This design was run with modified .lib files in place of the original ASAP7 PDK's. Gate delays, capacitances and power were changed (see the excerpt below), so these are not the results of the original ASAP7. The PDK's .lef, .gds and wire RC files are unchanged.

[config.mk]
export PLATFORM = asap7
export DESIGN_NAME = axi_lite_master_bridge
export DESIGN_NICKNAME = d
export VERILOG_FILES = /design/src/rtl/axi_lite_master_bridge.sv
export SDC_FILE = /design/constraint.sdc
export NUM_CORES = 1
export LEC_CHECK = 0
export BUFFER_PORTS_ARGS = -buffer_cell BUFx4_ASAP7_75t_R
export CORE_ASPECT_RATIO = 1.1
export CORE_MARGIN = 1
export CORE_UTILIZATION = 45
export CORNER = TC
export DETAILED_ROUTE_END_ITERATION = 8
export PLACE_DENSITY = 0.79
export SKIP_CTS_REPAIR_TIMING = 1
export SYNTH_ARGS = -nofsm -noshare
export SYNTH_HDL_FRONTEND = slang
export SYNTH_SLANG_ARGS = --single-unit
export TC_NLDM_LIB_FILES = /design/modified/asap7sc7p5t_AO_RVT_TT_nldm_211120.lib /design/modified/asap7sc7p5t_INVBUF_RVT_TT_nldm_220122.lib /design/modified/asap7sc7p5t_OA_RVT_TT_nldm_211120.lib /design/modified/asap7sc7p5t_SIMPLE_RVT_TT_nldm_211120.lib /design/modified/asap7sc7p5t_SEQ_RVT_TT_nldm_220123.lib
[constraint.sdc]
# times in ps, capacitances in fF
create_clock -name CLK -period 400 [get_ports CLK]
set_input_delay 80 -clock CLK [delete_from_list [all_inputs] [get_ports CLK]]
set_output_delay 80 -clock CLK [all_outputs]
set_load 1 [all_outputs]
[src/rtl/axi_lite_master_bridge.sv]
// Single-outstanding valid/ready request port to AXI4-Lite initiator.
// Define AXI_TIMEOUT_EN to abort transactions stalled for TIMEOUT_CYCLES.
module axi_lite_master_bridge #(
  parameter int TIMEOUT_CYCLES = 255
) (
  input  logic        CLK,
  input  logic        RSTb,
  input  logic        req_valid,
  output logic        req_ready,
  input  logic [31:0] req_addr,
  input  logic [31:0] req_wdata,
  input  logic [3:0]  req_wstrb,
  input  logic        req_instr,
  output logic [31:0] rsp_rdata,
  output logic        rsp_err,
  output logic        m_axi_awvalid,
  input  logic        m_axi_awready,
  output logic [31:0] m_axi_awaddr,
  output logic [2:0]  m_axi_awprot,
  output logic        m_axi_wvalid,
  input  logic        m_axi_wready,
  output logic [31:0] m_axi_wdata,
  output logic [3:0]  m_axi_wstrb,
  input  logic        m_axi_bvalid,
  output logic        m_axi_bready,
  input  logic [1:0]  m_axi_bresp,
  output logic        m_axi_arvalid,
  input  logic        m_axi_arready,
  output logic [31:0] m_axi_araddr,
  output logic [2:0]  m_axi_arprot,
  input  logic        m_axi_rvalid,
  output logic        m_axi_rready,
  input  logic [31:0] m_axi_rdata,
  input  logic [1:0]  m_axi_rresp
);

  typedef enum logic [2:0] {
    IDLE, WADDR, WRESP, RADDR, RDATA
  } state_t;

  state_t      state_q, state_d;
  logic        awvalid_q, awvalid_d;
  logic        wvalid_q, wvalid_d;
  logic        bready_q, bready_d;
  logic        arvalid_q, arvalid_d;
  logic        rready_q, rready_d;
  logic        req_ready_q, req_ready_d;
  logic [31:0] addr_q, addr_d;
  logic [31:0] wdata_q, wdata_d;
  logic [3:0]  wstrb_q, wstrb_d;
  logic [2:0]  arprot_q, arprot_d;
  logic [31:0] rdata_q, rdata_d;
  logic        err_q, err_d;

  logic aw_hs, w_hs, b_hs, ar_hs, r_hs;
  logic aw_done, w_done;

  assign aw_hs = awvalid_q & m_axi_awready;
  assign w_hs  = wvalid_q & m_axi_wready;
  assign b_hs  = bready_q & m_axi_bvalid;
  assign ar_hs = arvalid_q & m_axi_arready;
  assign r_hs  = rready_q & m_axi_rvalid;

  // Each channel is done if it already handshook or is handshaking now
  assign aw_done = ~awvalid_q | m_axi_awready;
  assign w_done  = ~wvalid_q | m_axi_wready;

`ifdef AXI_TIMEOUT_EN
  localparam int CW = (TIMEOUT_CYCLES > 255) ?
                      $clog2(TIMEOUT_CYCLES + 1) : 8;
  localparam logic [CW-1:0] TMAX = CW'(TIMEOUT_CYCLES - 1);

  logic [CW-1:0] cnt_q, cnt_d;
  logic          any_hs;

  assign any_hs = aw_hs | w_hs | b_hs | ar_hs | r_hs;
`endif

  always_comb begin
    state_d     = state_q;
    awvalid_d   = awvalid_q;
    wvalid_d    = wvalid_q;
    bready_d    = bready_q;
    arvalid_d   = arvalid_q;
    rready_d    = rready_q;
    req_ready_d = 1'b0;
    addr_d      = addr_q;
    wdata_d     = wdata_q;
    wstrb_d     = wstrb_q;
    arprot_d    = arprot_q;
    rdata_d     = rdata_q;
    err_d       = err_q;
    unique case (state_q)
      IDLE: begin
        if (req_valid && !req_ready_q) begin
          addr_d   = req_addr;
          wdata_d  = req_wdata;
          wstrb_d  = req_wstrb;
          arprot_d = {req_instr, 2'b00};
          if (req_wstrb != 4'b0000) begin
            awvalid_d = 1'b1;
            wvalid_d  = 1'b1;
            state_d   = WADDR;
          end else begin
            arvalid_d = 1'b1;
            state_d   = RADDR;
          end
        end
      end
      WADDR: begin
        if (aw_hs) awvalid_d = 1'b0;
        if (w_hs) wvalid_d = 1'b0;
        if (aw_done && w_done) begin
          bready_d = 1'b1;
          state_d  = WRESP;
        end
      end
      WRESP: begin
        if (b_hs) begin
          bready_d    = 1'b0;
          req_ready_d = 1'b1;
          err_d       = m_axi_bresp[1];
          state_d     = IDLE;
        end
      end
      RADDR: begin
        if (ar_hs) begin
          arvalid_d = 1'b0;
          rready_d  = 1'b1;
          state_d   = RDATA;
        end
      end
      RDATA: begin
        if (r_hs) begin
          rready_d    = 1'b0;
          rdata_d     = m_axi_rdata;
          err_d       = m_axi_rresp[1];
          req_ready_d = 1'b1;
          state_d     = IDLE;
        end
      end
      default: state_d = IDLE;
    endcase
`ifdef AXI_TIMEOUT_EN
    cnt_d = '0;
    if (state_q != IDLE && !any_hs) begin
      cnt_d = cnt_q + 1'b1;
      if (cnt_q == TMAX) begin
        cnt_d       = '0;
        awvalid_d   = 1'b0;
        wvalid_d    = 1'b0;
        bready_d    = 1'b0;
        arvalid_d   = 1'b0;
        rready_d    = 1'b0;
        req_ready_d = 1'b1;
        err_d       = 1'b1;
        rdata_d     = 32'hDEADBEEF;
        state_d     = IDLE;
      end
    end
`endif
  end

  always_ff @(posedge CLK) begin
    if (!RSTb) begin
      state_q     <= IDLE;
      awvalid_q   <= 1'b0;
      wvalid_q    <= 1'b0;
      bready_q    <= 1'b0;
      arvalid_q   <= 1'b0;
      rready_q    <= 1'b0;
      req_ready_q <= 1'b0;
      addr_q      <= '0;
      wdata_q     <= '0;
      wstrb_q     <= '0;
      arprot_q    <= '0;
      rdata_q     <= '0;
      err_q       <= 1'b0;
    end else begin
      state_q     <= state_d;
      awvalid_q   <= awvalid_d;
      wvalid_q    <= wvalid_d;
      bready_q    <= bready_d;
      arvalid_q   <= arvalid_d;
      rready_q    <= rready_d;
      req_ready_q <= req_ready_d;
      addr_q      <= addr_d;
      wdata_q     <= wdata_d;
      wstrb_q     <= wstrb_d;
      arprot_q    <= arprot_d;
      rdata_q     <= rdata_d;
      err_q       <= err_d;
    end
  end

`ifdef AXI_TIMEOUT_EN
  always_ff @(posedge CLK) begin
    if (!RSTb) cnt_q <= '0;
    else       cnt_q <= cnt_d;
  end

  logic unused_w;
  assign unused_w = ^{m_axi_bresp[0], m_axi_rresp[0]};
`else
  logic unused_w;
  assign unused_w = ^{m_axi_bresp[0], m_axi_rresp[0],
                      1'(TIMEOUT_CYCLES)};
`endif

  assign req_ready     = req_ready_q;
  assign rsp_rdata     = rdata_q;
  assign rsp_err       = err_q;
  assign m_axi_awvalid = awvalid_q;
  assign m_axi_awaddr  = addr_q;
  assign m_axi_awprot  = 3'b000;
  assign m_axi_wvalid  = wvalid_q;
  assign m_axi_wdata   = wdata_q;
  assign m_axi_wstrb   = wstrb_q;
  assign m_axi_bready  = bready_q;
  assign m_axi_arvalid = arvalid_q;
  assign m_axi_araddr  = addr_q;
  assign m_axi_arprot  = arprot_q;
  assign m_axi_rready  = rready_q;

endmodule

[asap7_excerpts/config.mk]
# From asap7/config.mk (excerpt)
# A value set with ?= is a default, which the design's own settings replace.
export DONT_USE_CELLS          = *x1p*_ASAP7* *xp*_ASAP7*
export DONT_USE_CELLS          += SDF* ICG*
export PLACE_DENSITY ?= 0.60
export MIN_ROUTING_LAYER       ?= M2
export MIN_CLK_ROUTING_LAYER   ?= M4
export MAX_ROUTING_LAYER       ?= M7
[asap7_excerpts/tech.lef]
# From asap7/lef/asap7_tech_1x_201209.lef (excerpt)
LAYER M2
  TYPE ROUTING ;
  DIRECTION HORIZONTAL ;
  WIDTH 0.018 ;
  PITCH 0.045 0.036 ;
END M2
LAYER M3
  TYPE ROUTING ;
  DIRECTION VERTICAL ;
  PITCH 0.036 ;
  WIDTH 0.018 ;
END M3
LAYER M4
  TYPE ROUTING ;
  DIRECTION HORIZONTAL ;
  PITCH 0.048 ;
  WIDTH 0.024 ;
END M4
LAYER M5
  TYPE ROUTING ;
  DIRECTION VERTICAL ;
  PITCH 0.048 ;
  WIDTH 0.024 ;
END M5
LAYER M6
  TYPE ROUTING ;
  DIRECTION HORIZONTAL ;
  PITCH 0.064 ;
  WIDTH 0.032 ;
END M6
LAYER M7
  TYPE ROUTING ;
  DIRECTION VERTICAL ;
  PITCH 0.064 ;
  WIDTH 0.032 ;
  TYPE ROUTING ;
  DIRECTION VERTICAL ;
END M7
# From asap7/lef/asap7sc7p5t_28_R_1x_220121a.lef (excerpt)
SITE asap7sc7p5t
  CLASS CORE ;
  SIZE 0.054 BY 0.270 ;
END asap7sc7p5t
[asap7_excerpts/setRC.tcl]
# From asap7/setRC.tcl (excerpt)
# Resistance in kohm and capacitance in fF, per um of wire. Final timing uses extracted values instead.
set_layer_rc -layer M2 -resistance 4.62311E-02 -capacitance 1.84542E-01
set_layer_rc -layer M3 -resistance 3.63251E-02 -capacitance 1.53955E-01
set_layer_rc -layer M4 -resistance 2.03083E-02 -capacitance 1.89434E-01
set_layer_rc -layer M5 -resistance 1.93005E-02 -capacitance 1.71593E-01
set_layer_rc -layer M6 -resistance 1.18619E-02 -capacitance 1.76146E-01
set_layer_rc -layer M7 -resistance 1.25311E-02 -capacitance 1.47030E-01
set_wire_rc -signal -resistance 3.23151E-02 -capacitance 1.73323E-01
set_wire_rc -clock -resistance 5.13971E-02 -capacitance 1.44549E-01
[asap7_excerpts/modified/cells.lib]
/* Modified .lib (not the original ASAP7 values) */
/* Excerpt of the modified library that the flow read. Cells: for some kinds of gate, the type with
   the most instances after synthesis of the first run. Some cells of the worst setup path after
   synthesis of the first run are included. Some of that path's arcs have their delay table, with
   only the index points near the path's slews and loads. Where several tables fit an arc's edges,
   the slowest sets its delay; tables that set no delay on this path are left out. Further tables
   are examples, with their first few index points only. Units and nominal conditions, the same in
   each file, are given once. Other cells, attributes and tables are omitted. */
/* /design/modified/asap7sc7p5t_AO_RVT_TT_nldm_211120.lib (modified) */
library (asap7sc7p5t_AO_RVT_TT_nldm_211120) {
  delay_model : table_lookup;
  capacitive_load_unit (1,ff);
  leakage_power_unit : "1pW";
  time_unit : "1ps";
  voltage_unit : "1V";
  nom_voltage : 0.7;
  lu_table_template (delay_template_7x7_x1) {
    variable_1 : input_net_transition;
    variable_2 : total_output_net_capacitance;
  }
  cell (AOI21x1_ASAP7_75t_R) {
    area : 0.11664;
    leakage_power () {
      value : 311.05;
    }
    pin (Y) {
      direction : output;
      function : "(!A1 * !B) + (!A2 * !B)";
      timing () {
        related_pin : "A1";
        timing_sense : negative_unate;
        timing_type : combinational;
        cell_rise (delay_template_7x7_x1) {
          index_1 ("5, 10, 20");
          index_2 ("0.36, 0.72");
          values ( \
            "11.0201, 13.0811", \
            "12.7023, 14.7436", \
            "15.2121, 17.6695" \
          );
        }
      }
    }
    pin (A1) {
      direction : input;
      capacitance : 0.912266;
    }
    pin (A2) {
      direction : input;
      capacitance : 0.789897;
    }
    pin (B) {
      direction : input;
      capacitance : 0.930183;
    }
  }
}
/* /design/modified/asap7sc7p5t_INVBUF_RVT_TT_nldm_220122.lib (modified) */
library (asap7sc7p5t_INVBUF_RVT_TT_nldm_211120) {
  lu_table_template (delay_template_7x7_x1) {
    variable_1 : input_net_transition;
    variable_2 : total_output_net_capacitance;
  }
  power_lut_template (power_template_7x7_x1) {
    variable_1 : input_transition_time;
    variable_2 : total_output_net_capacitance;
  }
  cell (BUFx12f_ASAP7_75t_R) {
    area : 0.26244;
    pin (Y) {
      direction : output;
      function : "A";
      timing () {
        related_pin : "A";
        timing_sense : positive_unate;
        timing_type : combinational;
        cell_fall (delay_template_7x7_x1) {
          index_1 ("20, 40");
          index_2 ("5.76, 11.52, 23.04");
          values ( \
            "29.839, 33.0934, 38.5162", \
            "38.0725, 41.4344, 47.0071" \
          );
        }
      }
    }
    pin (A) {
      direction : input;
      capacitance : 2.69431;
    }
  }
  cell (BUFx2_ASAP7_75t_R) {
    area : 0.0729;
    leakage_power () {
      value : 244.203;
    }
    pin (Y) {
      direction : output;
      function : "A";
      internal_power () {
        related_pin : "A";
        rise_power (power_template_7x7_x1) {
          index_1 ("5, 10, 20");
          index_2 ("1.44, 2.88");
          values ( \
            "0.1008, 0.10562", \
            "0.0986858, 0.103106", \
            "0.0942854, 0.0971071" \
          );
        }
      }
    }
    pin (A) {
      direction : input;
      capacitance : 0.614421;
    }
  }
  cell (INVx1_ASAP7_75t_R) {
    area : 0.04374;
    leakage_power () {
      value : 134.036;
    }
    pin (Y) {
      direction : output;
      function : "!A";
    }
    pin (A) {
      direction : input;
      capacitance : 0.675722;
    }
  }
  cell (INVx3_ASAP7_75t_R) {
    area : 0.0729;
    pin (Y) {
      direction : output;
      function : "!A";
      timing () {
        related_pin : "A";
        timing_sense : negative_unate;
        timing_type : combinational;
        cell_fall (delay_template_7x7_x1) {
          index_1 ("10, 20, 40");
          index_2 ("1.44, 2.88");
          values ( \
            "7.33091, 9.51402", \
            "9.56012, 12.5261", \
            "12.4278, 16.5552" \
          );
        }
      }
    }
    pin (A) {
      direction : input;
      capacitance : 1.92588;
    }
  }
}
/* /design/modified/asap7sc7p5t_OA_RVT_TT_nldm_211120.lib (modified) */
library (asap7sc7p5t_OA_RVT_TT_nldm_211120) {
  lu_table_template (delay_template_7x7_x1) {
    variable_1 : input_net_transition;
    variable_2 : total_output_net_capacitance;
  }
  power_lut_template (power_template_7x7_x1) {
    variable_1 : input_transition_time;
    variable_2 : total_output_net_capacitance;
  }
  cell (OA211x2_ASAP7_75t_R) {
    area : 0.11664;
    leakage_power () {
      value : 217.071;
    }
    pin (Y) {
      direction : output;
      function : "(A1 * B * C) + (A2 * B * C)";
      timing () {
        related_pin : "B";
        timing_sense : positive_unate;
        timing_type : combinational;
        when : "(A1 * !A2 * C)";
        cell_rise (delay_template_7x7_x1) {
          index_1 ("20, 40, 80");
          index_2 ("1.44, 2.88, 5.76");
          values ( \
            "58.3532, 66.2606, 79.4694", \
            "67.3756, 75.1373, 88.4213", \
            "80.0794, 88.2346, 101.709" \
          );
        }
      }
      internal_power () {
        related_pin : "C";
        when : "(!A1 * A2 * B)";
        rise_power (power_template_7x7_x1) {
          index_1 ("5, 10");
          index_2 ("1.44, 2.88");
          values ( \
            "0.158732, 0.163946", \
            "0.15707, 0.162401" \
          );
        }
      }
    }
    pin (A1) {
      direction : input;
      capacitance : 0.395355;
    }
    pin (A2) {
      direction : input;
      capacitance : 0.418695;
    }
    pin (B) {
      direction : input;
      capacitance : 0.318988;
    }
    pin (C) {
      direction : input;
      capacitance : 0.327608;
    }
  }
}
/* /design/modified/asap7sc7p5t_SIMPLE_RVT_TT_nldm_211120.lib (modified) */
library (asap7sc7p5t_SIMPLE_RVT_TT_nldm_211120) {
  lu_table_template (delay_template_7x7_x1) {
    variable_1 : input_net_transition;
    variable_2 : total_output_net_capacitance;
  }
  cell (AND3x1_ASAP7_75t_R) {
    area : 0.08748;
    leakage_power () {
      value : 259.961;
    }
    pin (Y) {
      direction : output;
      function : "(A * B * C)";
      timing () {
        related_pin : "A";
        timing_sense : positive_unate;
        timing_type : combinational;
        cell_rise (delay_template_7x7_x1) {
          index_1 ("5, 10, 20");
          index_2 ("0.72, 1.44");
          values ( \
            "37.4545, 43.9224", \
            "39.6703, 46.2191", \
            "44.5713, 50.9318" \
          );
        }
      }
    }
    pin (A) {
      direction : input;
      capacitance : 0.684116;
    }
    pin (B) {
      direction : input;
      capacitance : 0.641497;
    }
    pin (C) {
      direction : input;
      capacitance : 0.640656;
    }
  }
  cell (NAND2x1_ASAP7_75t_R) {
    area : 0.08748;
    leakage_power () {
      value : 206.192;
    }
    pin (Y) {
      direction : output;
      function : "(!A) + (!B)";
      timing () {
        related_pin : "B";
        timing_sense : negative_unate;
        timing_type : combinational;
        cell_rise (delay_template_7x7_x1) {
          index_1 ("10, 20, 40");
          index_2 ("0.72, 1.44, 2.88");
          values ( \
            "13.0074, 16.8558, 24.3741", \
            "17.0348, 21.4783, 28.9939", \
            "22.7532, 28.8157, 38.2543" \
          );
        }
      }
    }
    pin (A) {
      direction : input;
      capacitance : 1.0793;
    }
    pin (B) {
      direction : input;
      capacitance : 1.07946;
    }
  }
  cell (NOR2x1_ASAP7_75t_R) {
    area : 0.08748;
    leakage_power () {
      value : 141.969;
    }
    pin (Y) {
      direction : output;
      function : "(!A * !B)";
      timing () {
        related_pin : "A";
        timing_sense : negative_unate;
        timing_type : combinational;
        cell_rise (delay_template_7x7_x1) {
          index_1 ("5, 10");
          index_2 ("0.72, 1.44");
          values ( \
            "11.3953, 14.84", \
            "13.2414, 16.7134" \
          );
        }
      }
    }
    pin (A) {
      direction : input;
      capacitance : 0.851156;
    }
    pin (B) {
      direction : input;
      capacitance : 0.864603;
    }
  }
  cell (OR2x2_ASAP7_75t_R) {
    area : 0.08748;
    leakage_power () {
      value : 283.852;
    }
    pin (Y) {
      direction : output;
      function : "(A) + (B)";
    }
    pin (A) {
      direction : input;
      capacitance : 0.410441;
    }
    pin (B) {
      direction : input;
      capacitance : 0.421819;
    }
  }
  cell (OR3x1_ASAP7_75t_R) {
    area : 0.08748;
    pin (Y) {
      direction : output;
      function : "(A) + (B) + (C)";
      timing () {
        related_pin : "C";
        timing_sense : positive_unate;
        timing_type : combinational;
        cell_fall (delay_template_7x7_x1) {
          index_1 ("10, 20, 40, 80, 160");
          index_2 ("0.72, 1.44, 2.88, 5.76");
          values ( \
            "51.461, 57.8273, 68.3592, 86.5238", \
            "55.1576, 61.5151, 72.0034, 90.2273", \
            "61.6852, 68.1054, 78.6662, 96.8388", \
            "71.0319, 77.7248, 88.6524, 107.141", \
            "84.8664, 92.0219, 103.553, 122.725" \
          );
        }
      }
    }
    pin (A) {
      direction : input;
      capacitance : 0.479122;
    }
    pin (B) {
      direction : input;
      capacitance : 0.44798;
    }
    pin (C) {
      direction : input;
      capacitance : 0.448212;
    }
  }
  cell (TIELOx1_ASAP7_75t_R) {
    area : 0.04374;
    leakage_power () {
      value : 4.55287;
    }
    pin (L) {
      direction : output;
      function : "0";
    }
  }
}
/* /design/modified/asap7sc7p5t_SEQ_RVT_TT_nldm_220123.lib (modified) */
library (asap7sc7p5t_SEQ_RVT_TT_nldm_220123) {
  lu_table_template (delay_template_7x7) {
    variable_1 : input_net_transition;
    variable_2 : total_output_net_capacitance;
  }
  power_lut_template (passive_power_template_7x1) {
    variable_1 : input_transition_time;
  }
  cell (DFFHQNx1_ASAP7_75t_R) {
    area : 0.2916;
    leakage_power () {
      value : 383.661;
    }
    pin (QN) {
      direction : output;
      function : "IQN";
      timing () {
        related_pin : "CLK";
        timing_sense : non_unate;
        timing_type : rising_edge;
        cell_rise (delay_template_7x7) {
          index_1 ("5, 10");
          index_2 ("0.72, 1.44");
          values ( \
            "61.889, 68.3212", \
            "64.1669, 70.6064" \
          );
        }
      }
    }
    pin (CLK) {
      direction : input;
      capacitance : 0.417768;
      internal_power () {
        when : "(!D * !QN)";
        fall_power (passive_power_template_7x1) {
          index_1 ("5, 10, 20");
          values ( \
            "0.510715, 0.50766, 0.50241" \
          );
        }
      }
    }
    pin (D) {
      direction : input;
      capacitance : 0.491763;
    }
    ff (IQN,IQNN) {
      clocked_on : "CLK";
      next_state : "!D";
    }
  }
}
Results with the modified .lib:
# After elaboration in Yosys (flattened, before gate mapping)
# Index checks and enable logic that the tools add are counted.
classes:
  muxes: 29
  n_reduce_logical: 19
  n_eq_ne: 13
  bitwise_logic: 9
op_table:
  columns: ["cell", "count"]
  rows:
  - ["$ne A2 B2 Y1 const B", 9]
  - ["$mux W1", 15]
  - ["$mux W3", 5]
  - ["$pmux W3 S5", 1]
  - ["$pmux W1 S2", 7]
  - ["$reduce_and A4 Y1", 3]
  - ["$reduce_bool A2 Y1", 5]
  - ["$reduce_and A3 Y1", 3]
  - ["$eq A3 B2 Y1 const B", 2]
  - ["$and A1 B1 Y1", 5]
  - ["$reduce_and A5 Y1", 1]
  - ["$reduce_and A2 Y1", 2]
  - ["$reduce_bool A4 Y1", 1]
  - ["$eq A3 B1 Y1 const B", 1]
  - ["$eq A3 B3 Y1 const B", 1]
  - ["$logic_not A3 Y1", 1]
  - ["$logic_and A1 B1 Y1", 2]
  - ["$mux W2", 1]
  - ["$not A1 Y1", 2]
  - ["$or A1 B1 Y1", 2]
  - ["$logic_not A1 Y1", 1]
word_totals:
  ff_bits: 111
  input_bits: 113
  wordCells: 83

# Depth between registers and ports, before layout
# Gate-level depths: netlist of the first run.
depth:
  ltp_word: 5
  ltp_mapped: 9

# Worst setup path before layout of the first run
# OpenSTA, ideal clock, no wires.
synth_path:
  path_type: "flip-flop to flip-flop"
  from: "register state_q[0]"
  to: "register rdata_q[10], in the netlist rsp_rdata[10]"
  setup_slack_ps: -51.7
  required_ps: 375.9
  setup_ps: 24.1
  arrival_time_ps: 427.7
  synth_period_minus_slack_ps: 451.7
  path_buffers: 4
  stages_incl_launch_ff: 10
  path_cell_list: "DFFHQNx1 > BUFx6f > INVx3 > OR3x1 > OR3x1 > BUFx6f > BUFx12f > NAND2x1 > OA211x2 > BUFx3"
synth_between:
  elab_chain_len: 2
synth_lines:
  columns: ["element", "line", "source"]
  rows:
  - ["start, declared", "41", "state_t state_q, state_d;"]
  - ["start signal, assigned", "180", "state_q <= state_d;"]
  - ["$eq A3 B3 Y1", "93", "unique case (state_q)"]
  - ["$reduce_and A2 Y1 (no source line)", null, null]
  - ["end signal, assigned", "191", "rdata_q <= rdata_d;"]
  - ["end, declared", "52", "logic [31:0] rdata_q, rdata_d;"]
# Every way passes these cells.
# A chain may end at the register's enable or synchronous reset.

# Final worst setup path of the first run
layout_path:
  from: "register state_q[0]"
  to: "register rdata_q[0], in the netlist rsp_rdata[0]"
# Same word-level chain as after synthesis.

# Use of the excerpt's cells after synthesis of the first run
synth_cells_by_type:
  columns: ["lib_cell", "count", "area_um2"]
  rows:
  - ["BUFx2", 130, 9.477]
  - ["INVx1", 116, 5.074]
  - ["DFFHQNx1", 111, 32.368]
  - ["OA211x2", 106, 12.364]
  - ["OR2x2", 64, 5.599]
  - ["NAND2x1", 42, 3.674]
  - ["AND3x1", 5, 0.437]
  - ["AOI21x1", 4, 0.467]
  - ["OR3x1", 4, 0.350]
  - ["BUFx12f", 3, 0.787]
  - ["NOR2x1", 2, 0.175]
  - ["INVx3", 2, 0.146]
  - ["TIELOx1", 1, 0.044]
  - ["types not in the excerpt (14)", 62, 6.299]
  - ["total", 652, 77.259]

# Cell delays on the worst setup path before layout of the first run
# OpenSTA, ideal clock, no wires.
synth_launch:
  path_type: "flip-flop to flip-flop"
  launch_clk_at_ps: 0.0
synth_path_arcs:
  columns: ["lib_cell", "pins", "edges", "input_slew_ps", "fanout", "output_load_fF", "cell_delay_ps", "out_arrival_ps"]
  rows:
  - ["DFFHQNx1", "CLK -> QN", "rise -> rise", 0.0, 1, 1.38, 65.5, 65.5]
  - ["BUFx6f", "A -> Y", "rise -> rise", 32.0, 10, 7.64, 36.7, 102.2]
  - ["INVx3", "A -> Y", "rise -> fall", 22.2, 3, 2.00, 11.1, 113.2]
  - ["OR3x1", "C -> Y", "fall -> fall", 11.5, 5, 2.55, 66.5, 179.7]
  - ["OR3x1", "C -> Y", "fall -> fall", 44.5, 1, 1.38, 68.7, 248.4]
  - ["BUFx6f", "A -> Y", "fall -> fall", 30.0, 10, 16.55, 46.0, 294.4]
  - ["BUFx12f", "A -> Y", "fall -> fall", 32.9, 10, 10.79, 38.0, 332.4]
  - ["NAND2x1", "B -> Y", "fall -> rise", 17.2, 1, 0.32, 13.5, 346.0]
  - ["OA211x2", "B -> Y", "rise -> rise", 21.5, 1, 0.72, 55.1, 401.1]
  - ["BUFx3", "A -> Y", "rise -> rise", 21.6, 1, 0.49, 26.6, 427.7]
synth_capture:
  arrival_time_ps: 427.7
  required_ps: 375.9
  setup_slack_ps: -51.7

Results with the modified .lib:
==> results of run 1 <==
## power by group through the flow
stage	Clock [W]	Combinational (W)	Sequential (W)
6_report	0.000124	0.000178	0.000338
5_1_grt	0.000135	0.000189	0.000339
4_1_cts	0.000126	0.000174	0.000338
3_5_place_dp	0	0.000173	0.000351
3_3_place_gp	0	0.000171	0.000351
2_1_floorplan	0	0.000128	0.000350
## path summary, 6_finish.rpt
| kind | endpoint | cells after the start | from |
|---|---|---|---|
| min | m_axi_awvalid$_SDFFE_PN0P_ | 3 | m_axi_awready |
| max reg2reg | rsp_rdata[0]$_SDFFE_PN0P_ | 7 | state_q[0]$_SDFFE_PN0P_ |
| min reg2reg | m_axi_wvalid$_SDFFE_PN0P_ | 2 | m_axi_wvalid$_SDFFE_PN0P_ |
| max | rsp_rdata[0]$_SDFFE_PN0P_ | 7 | state_q[0]$_SDFFE_PN0P_ |
## tightest hold or removal path, cell delays in order
cell and delay [ps]:
BUFx4_ASAP7_75t_R 27, AO221x1_ASAP7_75t_R 36, INVx1_ASAP7_75t_R 10
## routing by layer
layer  track usage [%]  vias to the layer above  routed length [um]
M1                   -                     2152                   -
M2                16.3                     2700                 581
M3                16.1                      368                 756
M4                3.17                      176                 171
M5                6.39                        0                 195
M6                   0                        0                   0
M7                   0                        -                   0
## cell families after synthesis
logic type             after synthesis  synth area share (%)
AND/OR/NAND/NOR                    124                  14.1
AO/OA/AOI/OAI                      123                  18.7
flip-flops                         111                  41.9
buffers and inverters              293                  25.2
other                                1                0.0566
## registers in the layout (all words and copies together), names as in the netlist
name,flops
m_axi_araddr,32
m_axi_wdata,32
rsp_rdata,32
m_axi_wstrb,4
state_q,3
m_axi_arprot,1
m_axi_arvalid,1
m_axi_awvalid,1
m_axi_bready,1
m_axi_rready,1
m_axi_wvalid,1
req_ready,1
rsp_err,1
## cells in the mapped netlist (2+ instances only)
cell type | instances | area (um^2)
BUFx12f_ASAP7_75t_R | 3 | 0.787
BUFx6f_ASAP7_75t_R | 5 | 0.729
INVx1_ASAP7_75t_R | 116 | 5.07
NAND2x1_ASAP7_75t_R | 42 | 3.67
OA211x2_ASAP7_75t_R | 106 | 12.4
INVx3_ASAP7_75t_R | 2 | 0.146
AO21x1_ASAP7_75t_R | 2 | 0.175
OR3x1_ASAP7_75t_R | 4 | 0.350
AND2x2_ASAP7_75t_R | 3 | 0.262
NOR2x1_ASAP7_75t_R | 2 | 0.175
OA21x2_ASAP7_75t_R | 5 | 0.510
AND4x1_ASAP7_75t_R | 2 | 0.204
BUFx3_ASAP7_75t_R | 36 | 3.15
AND3x1_ASAP7_75t_R | 5 | 0.437
DFFHQNx1_ASAP7_75t_R | 111 | 32.4
AO221x1_ASAP7_75t_R | 2 | 0.292
BUFx2_ASAP7_75t_R | 130 | 9.48
OR2x2_ASAP7_75t_R | 64 | 5.60
AOI21x1_ASAP7_75t_R | 4 | 0.467
## cell usage in the layout, fill, tap and decap left out, types with 3 or more instances in the layout
cell type | netlist | routed
BUFx6f_ASAP7_75t_R | 5 | 8
TIELOx1_ASAP7_75t_R | 1 | 5
NAND2x2_ASAP7_75t_R | 0 | 21
OA211x2_ASAP7_75t_R | 106 | 106
OR2x2_ASAP7_75t_R | 64 | 64
BUFx16f_ASAP7_75t_R | 0 | 3
OA21x2_ASAP7_75t_R | 5 | 5
BUFx4_ASAP7_75t_R | 0 | 259
AND3x1_ASAP7_75t_R | 5 | 4
INVx3_ASAP7_75t_R | 2 | 5
INVx1_ASAP7_75t_R | 116 | 115
AOI21x1_ASAP7_75t_R | 4 | 4
BUFx3_ASAP7_75t_R | 36 | 14
AND2x2_ASAP7_75t_R | 3 | 3
NAND2x1_ASAP7_75t_R | 42 | 21
DFFHQNx1_ASAP7_75t_R | 111 | 110
## final cells by class
type | instances | area, um^2 | area share [%]
flip-flops and latches | 111 | 32.4 | 32.8
repair buffers | 280 | 30.0 | 30.4
multi-input cells | 247 | 26.7 | 27.1
inverters | 118 | 5.23 | 5.30
well taps | 100 | 2.92 | 2.95
clock buffers | 10 | 0.991 | 1.00
clock inverters | 4 | 0.277 | 0.280
tie cells | 5 | 0.219 | 0.221
## through the flow
stage | cells | setup slack (ps)
final | 875 | -28.2
after CTS | 864 | -28.3
after detailed placement | 850 | -17.0
after global placement | 850 | -18.5
after global routing | 875 | -39.8
after floorplan | 656 | -51.4
==> impl.org, run 1 <==
** Worst setup path
- Crit path max fanout :: 32
- Kind of cell adding the most delay to the critical path :: simple AND/OR/NAND/NOR gates
- Traced cell by cell, the critical path runs through INVx3, OR3x1, OR3x2, BUFx6f, BUFx16f, NAND2x1, OA211x2.
- The number of buffers and inverters on the critical path is 3.
- Slowest CP cell :: DFFHQNx1_ASAP7_75t_R
- The critical path in this run is classified as reg -> reg.
- Data on the critical path is required at its endpoint by approximately 480 ps.
- Delay contributed by the slowest stage of the critical path :: around 100 ps
- Setup slack of the most critical reg-to-reg path :: -28 ps
- STA puts the critical path data arrival time at a little over 500 ps.
- The worst setup path is captured at a flip-flop.
- Worst setup SP type :: flip-flop

** Placement
- In this run the cell area measured after placement is about 94 um^2.
- At the end of routability-driven placement, the weighted congestion stood at approximately 0.56.
- Quantity of I/O buffers inserted on ports :: 250
- Detailed placement finished with a half-perimeter wire length of between 1000 and 1500 um.

** STA
- In the final timing run, aggregate negative setup slack is -1923 ps.
- RSZ-0062 raised after global routing :: yes
- Number of hold violations in the final report :: 0
- Worst slew margin :: 20.6%
- Max-slew violation count :: 0
- Final clock period utilization by the worst path :: 107%
- Maximum clock skew at final layout :: roughly 7.6 ps
- Hold timing on the final database bottoms out at a slack of around 32 ps.
- Static timing analysis puts the maximum clock frequency at about 2300 MHz.
- In the post-route analysis, the smallest setup slack over all paths is -28.2 ps.
- Setup violations remaining at the end of the flow were counted as 97.
- Transition time at the pin with the least slew margin :: approximately 250 ps
- The smallest clock period supported by the final layout is computed as between 400 and 500 ps.

** Routing
- After detailed routing, the average wire length per cell comes to 1.95 um.
- First-pass DRT Iterations :: 4
- In this run the remaining antenna-violating nets after routing total 0.
- DRC marker count from the first detailed-route iteration :: roughly 130
- For this run, design rule violations remaining after detail routing come to 0.
- Routed Wire Length :: 1710 um
- Drt via density :: ~6.2
- The final route contains approximately 5400 vias.

** Clock tree
- Clock latency at the later pin of the worst-skew pair :: between 90 and 100 ps
- # clock sinks :: about 110
- In this run the clock root is driven by a BUFx4_ASAP7_75t_R.
- Number of buffers added by the clock tree synthesis step :: 9
- Reg clk slew, reported paths :: ~38 ps
- TritonCTS built the clock tree.
- Htree depth :: 3
- Maximum number of buffers from clock root to sink :: 2

** Logic synthesis
- Among all flip-flop cells after synthesis, the most frequent one is DFFHQNx1_ASAP7_75t_R.
- Synthesis-stage register bit count :: 111
- The share of the Yosys chip area taken by registers is around two fifths.
- Async set or reset register ratio after synthesis :: 0%
- Dividing the synthesized area by the synthesized cell count gives about 0.12 um^2.
- The cell area that synthesis handed to floorplanning was 77.3 um^2.
- Gate Count Post-Synth :: approximately 650
- For this run, the number of Yosys warnings is 1.
- The netlist uses 27 different library cells.

** GRT
- Entering global routing, the biggest net connects 109 pins.
- Number of global-route vias before repair :: between 5000 and 6000
- Wire length of the first global-routing pass :: 2490 um
- Global routing consumed, over all layers together, 8.47% of the routing resources.
- For this run the aggregate overflow at the end of global routing stands at 0.

** Cells and area
- The repair_antennas step left the layout with diodes totalling 0.
- At the end of the flow, the number of nets in the layout was between 800 and 900.
- Cells with a size suffix above 1 make up 64.8% of the layout.
- Compared with the post-synthesis result, the final layout area differs by 27.8%.
- Final cell utilization of the core :: about 59%
- Finished Cell Area :: approximately 100 um^2
- Fill cell total of the finished layout :: about 810

** Run status
- The flow ran to the end, but the final reports show violations.
- Violated checks :: setup timing

** Floorplan
- The die covers about 230 um^2.
- Measured along the x axis, the die boundary spans 14.5 um.
- around 260 I/O pins were placed.
- Std cell rows :: 50
- After floorplanning, the core was sized to cover between 150 and 200 um^2.
- For this configuration, the core starts out at a cell density of 46.1%.
- Die extent in y :: ~16 um

** Pwr
- Power, Total :: 0.000640 W
- Combinational cells account for between 20 and 30% of the total power.
- Switching power as a share of total power :: 29.4%
- Internal power component :: 0.000452 W
- Clock power share :: 19.4%
- Max IR drop VDD :: ~0.0018 V
- In this run the power density over the cells is 6480 mW/mm^2.
- In this run the power spent charging and discharging nets is approximately 0.00019 W.
- Sequential fraction of design power :: 52.7%
- For this design the static power due to leakage is about 200 nW.

** Hold path
- Class of the tightest hold or removal check :: in -> reg

** Run
- Number of max-cap violations :: 0
(Power assumes the default switching activity.)
==> inputs of run 2 (changes only) <==
--- a/config.mk
+++ b/config.mk
@@ -11,7 +11,7 @@
 export CORE_UTILIZATION = 45
 export CORNER = TC
 export DETAILED_ROUTE_END_ITERATION = 8
-export PLACE_DENSITY = 0.79
+export PLACE_DENSITY_LB_ADDON = 0.1
 export SKIP_CTS_REPAIR_TIMING = 1
 export SYNTH_ARGS = -nofsm -noshare
 export SYNTH_HDL_FRONTEND = slang
Results with the modified .lib:
==> run 2 against run 1 <==
The run still ends with setup timing unresolved. Worst setup slack gained 15 ps. Via count decreased by 1.1%. Combinational power is 4% higher. Sequential cell count unchanged. Worst hold slack got worse by 0.78 ps. Critical path depth is the same. First-iteration DRC count is 7.0% lower. Non-clock buffer count rose by 2. Core utilization is 0.53 points lower. Clock power about the same. Clock-buffer cell count is 2 higher. Maximum frequency is 3.7% higher. Largest power group unchanged.
==> impl.org, run 2 (synthesized netlist as in run 1, its figures left out) <==
** Floorplan
- Once the floorplan was initialized, standard cells occupied a little under half of the core.
- Row generation in the floorplan step produced 50 rows.
- The floorplan step defined a die boundary enclosing 228 um^2.
- The die is between 15 and 20 um tall.
- Count of boundary I/O pins :: 258
- Horizontal die dimension :: ~14 um
- Area of the core :: ~170 um^2

** Run
- The tool flagged a number of max-cap violations equal to 0.

** Cells and area
- From synthesis to final layout, the design area changed by 26.7%.
- Cells with a size suffix above 1 make up 62.3% of the layout.
- Post-route insts no fill :: approximately 880
- Leaving out fill and tap cells, the most frequent cell in the layout is BUFx4_ASAP7_75t_R.
- Commonest non-fill, non-tap cells in the layout :: 259 x BUFx4_ASAP7_75t_R, 116 x INVx1_ASAP7_75t_R, 110 x DFFHQNx1_ASAP7_75t_R, 106 x OA211x2_ASAP7_75t_R, 64 x OR2x2_ASAP7_75t_R
- 0 antenna diodes ended up in the layout.
- Final cell utilization of the core :: 58.4%
- Layout Nets :: ~900
- Fill cells in the final layout number about 950.

** Worst setup path
- Worst setup SP type :: flip-flop
- The critical path starts at state_q[0]$_SDFFE_PN0P_.
- Critical Path AT :: approximately 500 ps
- Delay contributed by the slowest stage of the critical path :: around 95 ps
- Kind of critical path :: reg -> reg
- Slowest CP cell :: DFFHQNx1_ASAP7_75t_R
- Crit path max fanout :: 28
- Data required time of the worst path :: around 480 ps
- Measured in cells, the most critical reg-to-reg path has a length of 7.
- The critical path goes through BUFx6f, NAND2x2, OR3x2, BUFx6f, BUFx3, NAND2x1, OA211x2.
- The worst setup path is captured at a flip-flop.
- Counting stages on the worst path, the most repeated cell is BUFx6f_ASAP7_75t_R.
- In this run the critical register-to-register path is launched from state_q[0]$_SDFFE_PN0P_.

** Routing
- Total number of vias :: around 5300
- After the first detailed-routing iteration, the DRC count stood at 120.
- The pre-antenna-repair detailed-routing pass consisted of 3 iterations.
- Post-detailed-route count of antenna-violating nets :: 0
- Drt via density :: just over 6
- Routed Wire Length :: between 1500 and 2000 um
- Dividing the detail-routed wire length by the instance count gives slightly below 2 um.
- For this run, design rule violations remaining after detail routing come to 0.

** STA
- At the pin with the least slew margin, the transition time is just over 80 ps.
- Setup violations remaining at the end of the flow were counted as 80.
- The clock arrives with 5.62 ps of skew.
- In the finished design, the share of the clock period the worst path needs comes to 103%.
- The smallest clock period supported by the final layout is computed as between 400 and 500 ps.
- In the post-route analysis, the smallest setup slack over all paths is -12.8 ps.
- The final number of max-transition violations came to 0.
- Number of hold violations in the final report :: 0
- Worst slew margin :: about three quarters
- RSZ-0062 raised after global routing :: yes
- Static timing analysis puts the maximum clock frequency at between 2000 and 2500 MHz.

** Clock tree
- Clock latency on the worst-skew pair, taken at its later pin, is between 90 and 100 ps.
- CTS built an H-tree with a depth of 3.
- TritonCTS created 9 clock buffers.
- Reg clk slew, reported paths :: about 37 ps
- Library cell used as clock root buffer :: BUFx4_ASAP7_75t_R
- Counting every sink on the clock net gives 111.
- Clock tree from TritonCTS :: built
- The longest clock path from root to sink contains 2 buffers.

** Placement
- Detailed placer's ending HPWL :: 1270 um
- Quantity of I/O buffers inserted on ports :: between 200 and 300
- The congestion estimate from routability-driven global placement came to between 0.5 and 0.6.
- In this run, placement finished with an instance count of 854.

** GRT
- After global routing the overflow that remains totals 0.
- Aggregate global-route resource usage :: 8.65%
- Entering global routing, the biggest net connects 49 pins.
- The first global-routing pass estimated 2540 um of wire.
- Number of global-route vias before repair :: 5263

** Pwr
- The worst-case IR drop observed on VDD is between 0.002 and 0.0025 V.
- Dividing total power by cell area gives a power density of roughly 6600 mW/mm^2.
- Leak Pwr :: 186 nW

** Hold path
- The path class of the tightest hold or removal check is in -> reg.
- Min-Delay Startpoint :: m_axi_awready
- Hold path depth :: 3

** Run status
- The flow ran to the end, but the final reports show violations.
- The checks that failed: setup timing.
[run 2: cell type report]
cell class / instances / area, um^2 / area share (%)
Clock buffer: 12 / 1.22 / 1.25
Clock inverter: 3 / 0.204 / 0.209
Inverter: 118 / 5.22 / 5.33
Multi-Input combinational cell: 247 / 25.7 / 26.2
Sequential cell: 111 / 32.4 / 33.1
Tap cell: 100 / 2.92 / 2.98
Tie cell: 5 / 0.219 / 0.223
Timing Repair Buffer: 282 / 30.0 / 30.7
[run 2: routing by layer]
metal,up-vias,GRT usage (%),wire length (um)
M7,-,0,0
M6,0,0,0
M5,0,5.90,174
M4,162,3.65,170
M3,360,15.8,745
M2,2660,17.5,608
M1,2157,-,-
[run 2: worst max-delay path, delay by kind of cell, from the launching register on]
kind / cells / cell delay, ps
DFF: 1 / 95
buffers and inverters: 3 / 136
and+or+nand+nor: 3 / 103
AOI/OAI and AO/OA: 1 / 55
[run 2: power breakdown]
| group | leakage, nW | switching, W | internal (W) |
|---|---|---|---|
| sequential | 41.6 | 0.0000103 | 0.000327 |
| combinational | 142 | 0.0000829 | 0.000102 |
| clock | 3.13 | 0.0000935 | 0.0000330 |
[run 2: per-stage QoR]
step / cell area (um^2) / setup TNS [ps] / hold WS (ps) / setup WS [ps] / power, W
floorplan: 78.3 / -2132 / 94.0 / -51.4 / 0.000478
global placement: 94.2 / -526 / 98.2 / -11.3 / 0.000524
detailed placement: 94.2 / -727 / 99.2 / -14.0 / 0.000525
CTS: 95.6 / -1527 / 26.1 / -23.4 / 0.000644
global route: 97.9 / -1677 / 21.8 / -25.4 / 0.000676
finish: 97.9 / -517 / 31.3 / -12.8 / 0.000649
[run 2: final timing paths]
path,to,slack (ps)
max,m_axi_wstrb[2]$_SDFFE_PN0P_,-13
min,m_axi_awvalid$_SDFFE_PN0P_,31
min reg2reg,m_axi_awvalid$_SDFFE_PN0P_,99
max reg2reg,m_axi_wstrb[2]$_SDFFE_PN0P_,-13
==> inputs of run 3 (changes only) <==
--- a/config.mk
+++ b/config.mk
@@ -6,7 +6,6 @@
 export NUM_CORES = 1
 export LEC_CHECK = 0
 export BUFFER_PORTS_ARGS = -buffer_cell BUFx4_ASAP7_75t_R
-export CORE_ASPECT_RATIO = 1.1
 export CORE_MARGIN = 1
 export CORE_UTILIZATION = 45
 export CORNER = TC
Results with the modified .lib:
==> run 3 against run 2 <==
The run still ends with setup timing unresolved. Sequential power barely moved. Design area rose by 0.60%. Wire length fell by 1.3%. Maximum frequency fell by 2.0%. Clock skew barely moved. Power fell by 0.46%. Sequential share of layout area fell by 0.20 points. Die area barely moved. Via count rose by 1.7%. Critical path depth did not move. Register-to-register slack got worse by 8 ps. Critical path type unchanged. Critical endpoint is now rsp_rdata[31]$_SDFFE_PN0P_. Largest cell class unchanged.
==> impl.org, run 3 (synthesized netlist as in run 1, its figures left out) <==
** Run status
- Violated checks :: setup timing
- Status :: complete, but fails checks

** Worst setup path
- Buffers and inverters on the worst path :: 3
- Critical Path Sink Type :: flip-flop
- Kind of cell adding the most delay to the critical path :: simple AND/OR/NAND/NOR gates
- The slowest stage of the critical path is the DFFHQNx1_ASAP7_75t_R cell.
- Data required time of the worst path :: between 400 and 500 ps
- Tracing the worst setup path back leads to its startpoint at state_q[0]$_SDFFE_PN0P_.
- Delay contributed by the slowest stage of the critical path :: approximately 97 ps
- Critical Path AT :: 498 ps
- STA classifies the critical path startpoint as a flip-flop.
- The signal on the critical path passes through INVx3, OR3x1, OR3x2, BUFx6f, BUFx16f, NAND2x1, OA211x2.
- In this run the worst path has a maximum fanout of 16.
- The startpoint identified for the worst register-to-register timing path is state_q[0]$_SDFFE_PN0P_.
- The critical path in this run is classified as reg -> reg.

** Pwr
- Clock power share :: between 20% and 30%
- Per report_power, the sequential group accounts for around 52% of the total.
- Part of the power in combinational logic :: between 20% and 30%
- Leak Pwr :: 193 nW
- Across the VDD grid, the largest voltage drop is between 0.0015 and 0.002 V.
- Power, Total :: between 0.0006 and 0.0007 W
- Internal power comes to between 0.0004 and 0.0005 W.
- In this run switching power makes up 28.9% of total power.
- Net load switching power :: about 0.00019 W
- Power density over cell area :: 6560 mW/mm^2

** Floorplan
- The initialized floorplan defines 48 standard-cell rows.
- The floorplan step defined a die boundary enclosing roughly 230 um^2.
- Horizontal die dimension :: 15.1 um
- Die extent in y :: 15.1 um
- Count of boundary I/O pins :: between 200 and 300
- Area of the core :: 169 um^2
- Initial core utilization :: a little under half

** Clock tree
- The clock reaches the later pin of the worst-skew pair after roughly 95 ps.
- The clock tree synthesis step divided the H-tree into 3 levels.
- # clock sinks :: ~110
- Counting the buffers created by CTS gives 9.
- The longest clock path from root to sink contains 2 buffers.
- After clock tree synthesis, the clock-pin slew on the worst setup and hold paths is 36 ps.
- TritonCTS built the clock tree.
- Library cell used as clock root buffer :: BUFx4_ASAP7_75t_R

** Routing
- The count of nets left with antenna violations once routing finished came out at 0.
- First-pass DRT Iterations :: 3
- After detailed routing, the number of vias per cell comes to ~6.2.
- Routed Wire Length :: around 1700 um
- Total number of vias :: about 5400
- For this run, design rule violations remaining after detail routing come to 0.
- Average wire per standard cell :: 1.91 um
- The detailed router finished its first iteration with ~170 violations.

** Hold path
- Class of the tightest hold or removal check :: in -> reg
- The startpoint identified for the worst hold timing path is m_axi_awready.

** Placement
- In this run the cell area measured after placement is between 90 and 100 um^2.
- The congestion estimate from routability-driven global placement came to 0.540.
- Once placement completed, the tool counted placed cells totaling roughly 850.
- Port buffering added 250 buffers.
- Detailed placer's ending HPWL :: 1230 um

** STA
- Count of endpoints failing setup in the final report :: just over 70
- Transition time at the pin with the least slew margin :: 66.5 ps
- Post-layout worst setup margin :: -21.0 ps
- Max-slew violation count :: 0
- Accumulated negative setup slack :: -803 ps
- Based on the critical path, the design can be clocked at up to 2380 MHz.
- Final clock period utilization by the worst path :: 105%
- Maximum clock skew at final layout :: roughly 5.6 ps
- Measured against its own limit, the worst slew margin works out to between 70 and 80%.
- Number of hold violations in the final report :: 0
- RSZ-0062 raised after global routing :: yes
- Post-route minimum period :: around 420 ps

** Cells and area
- Relative to the synthesized area, the layout overhead comes to 27.4%.
- After filler insertion, the fill cell instance count of the layout stands at approximately 900.
- The library cell used most frequently in the layout, excluding fill and tap cells, is BUFx4_ASAP7_75t_R.
- The net count of the finished layout is 888.
- Number of diodes :: 0
- Share of final-layout standard cells stronger than drive strength 1 :: a little over three fifths
- The finished cells cover approximately 100 um^2.
- Post-route insts no fill :: between 800 and 900
- Commonest non-fill, non-tap cells in the layout :: 259 x BUFx4_ASAP7_75t_R, 116 x INVx1_ASAP7_75t_R, 110 x DFFHQNx1_ASAP7_75t_R, 106 x OA211x2_ASAP7_75t_R, 64 x OR2x2_ASAP7_75t_R

** GRT
- Aggregate global-route resource usage :: between 8 and 9%
- The total overflow left after global routing is 0.
- Maximum number of pins on one net before global-route repair :: 65
- The number of global-route vias before repair is between 5000 and 6000.
- The first global-routing pass estimated 2480 um of wire.

** Run
- Number of max-cap violations :: 0
## run 3: path summary, 6_finish.rpt
kind                            cells after the start  slack [ps]                    endpoint
worst max register to register                      7         -21  rsp_rdata[31]$_SDFFE_PN0P_
worst min-delay path                                3          31  m_axi_awvalid$_SDFFE_PN0P_
worst max-delay path                                7         -21  rsp_rdata[31]$_SDFFE_PN0P_
worst min register to register                      2          99  m_axi_awvalid$_SDFFE_PN0P_
## run 3: per-layer routing
layer / wire length, um / GRT usage, % / up-vias
M1: - / - / 2160
M2: 628 / 17.8 / 2750
M3: 709 / 14.7 / 355
M4: 171 / 3.50 / 163
M5: 168 / 5.86 / 0
M6: 0 / 0 / 0
M7: 0 / 0 / -
## run 3: layout make-up
class / count / area [um^2] / area share [%]
Tap cell: 96 / 2.80 / 2.84
Tie cell: 5 / 0.219 / 0.222
Sequential cell: 111 / 32.4 / 32.9
Inverter: 118 / 5.22 / 5.30
Timing Repair Buffer: 283 / 30.4 / 30.9
Multi-Input combinational cell: 247 / 25.9 / 26.3
Clock buffer: 13 / 1.30 / 1.32
Clock inverter: 3 / 0.204 / 0.207
## run 3: worst min-delay path, cell delays in order
cell	delay [ps]
BUFx4_ASAP7_75t_R	27
AO221x1_ASAP7_75t_R	35
INVx1_ASAP7_75t_R	8
## run 3: power groups by stage
stage | combinational (W) | clock [W] | sequential, W
2_1_floorplan | 0.000128 | 0 | 0.000350
3_3_place_gp | 0.000172 | 0 | 0.000351
3_5_place_dp | 0.000173 | 0 | 0.000351
4_1_cts | 0.000174 | 0.000135 | 0.000338
5_1_grt | 0.000189 | 0.000143 | 0.000339
6_report | 0.000178 | 0.000131 | 0.000338
## run 3: metrics by stage
stage | utilization (%) | setup WS [ps] | hold WS, ps
after floorplan | - | -51.4 | 94.0
after CTS | 56.5 | -20.9 | 24.4
final | 58.1 | -21.0 | 31.3
after global placement | 55.6 | -7.82 | 99.0
after global routing | 58.1 | -32.4 | 22.2
after detailed placement | 55.6 | -11.2 | 99.1
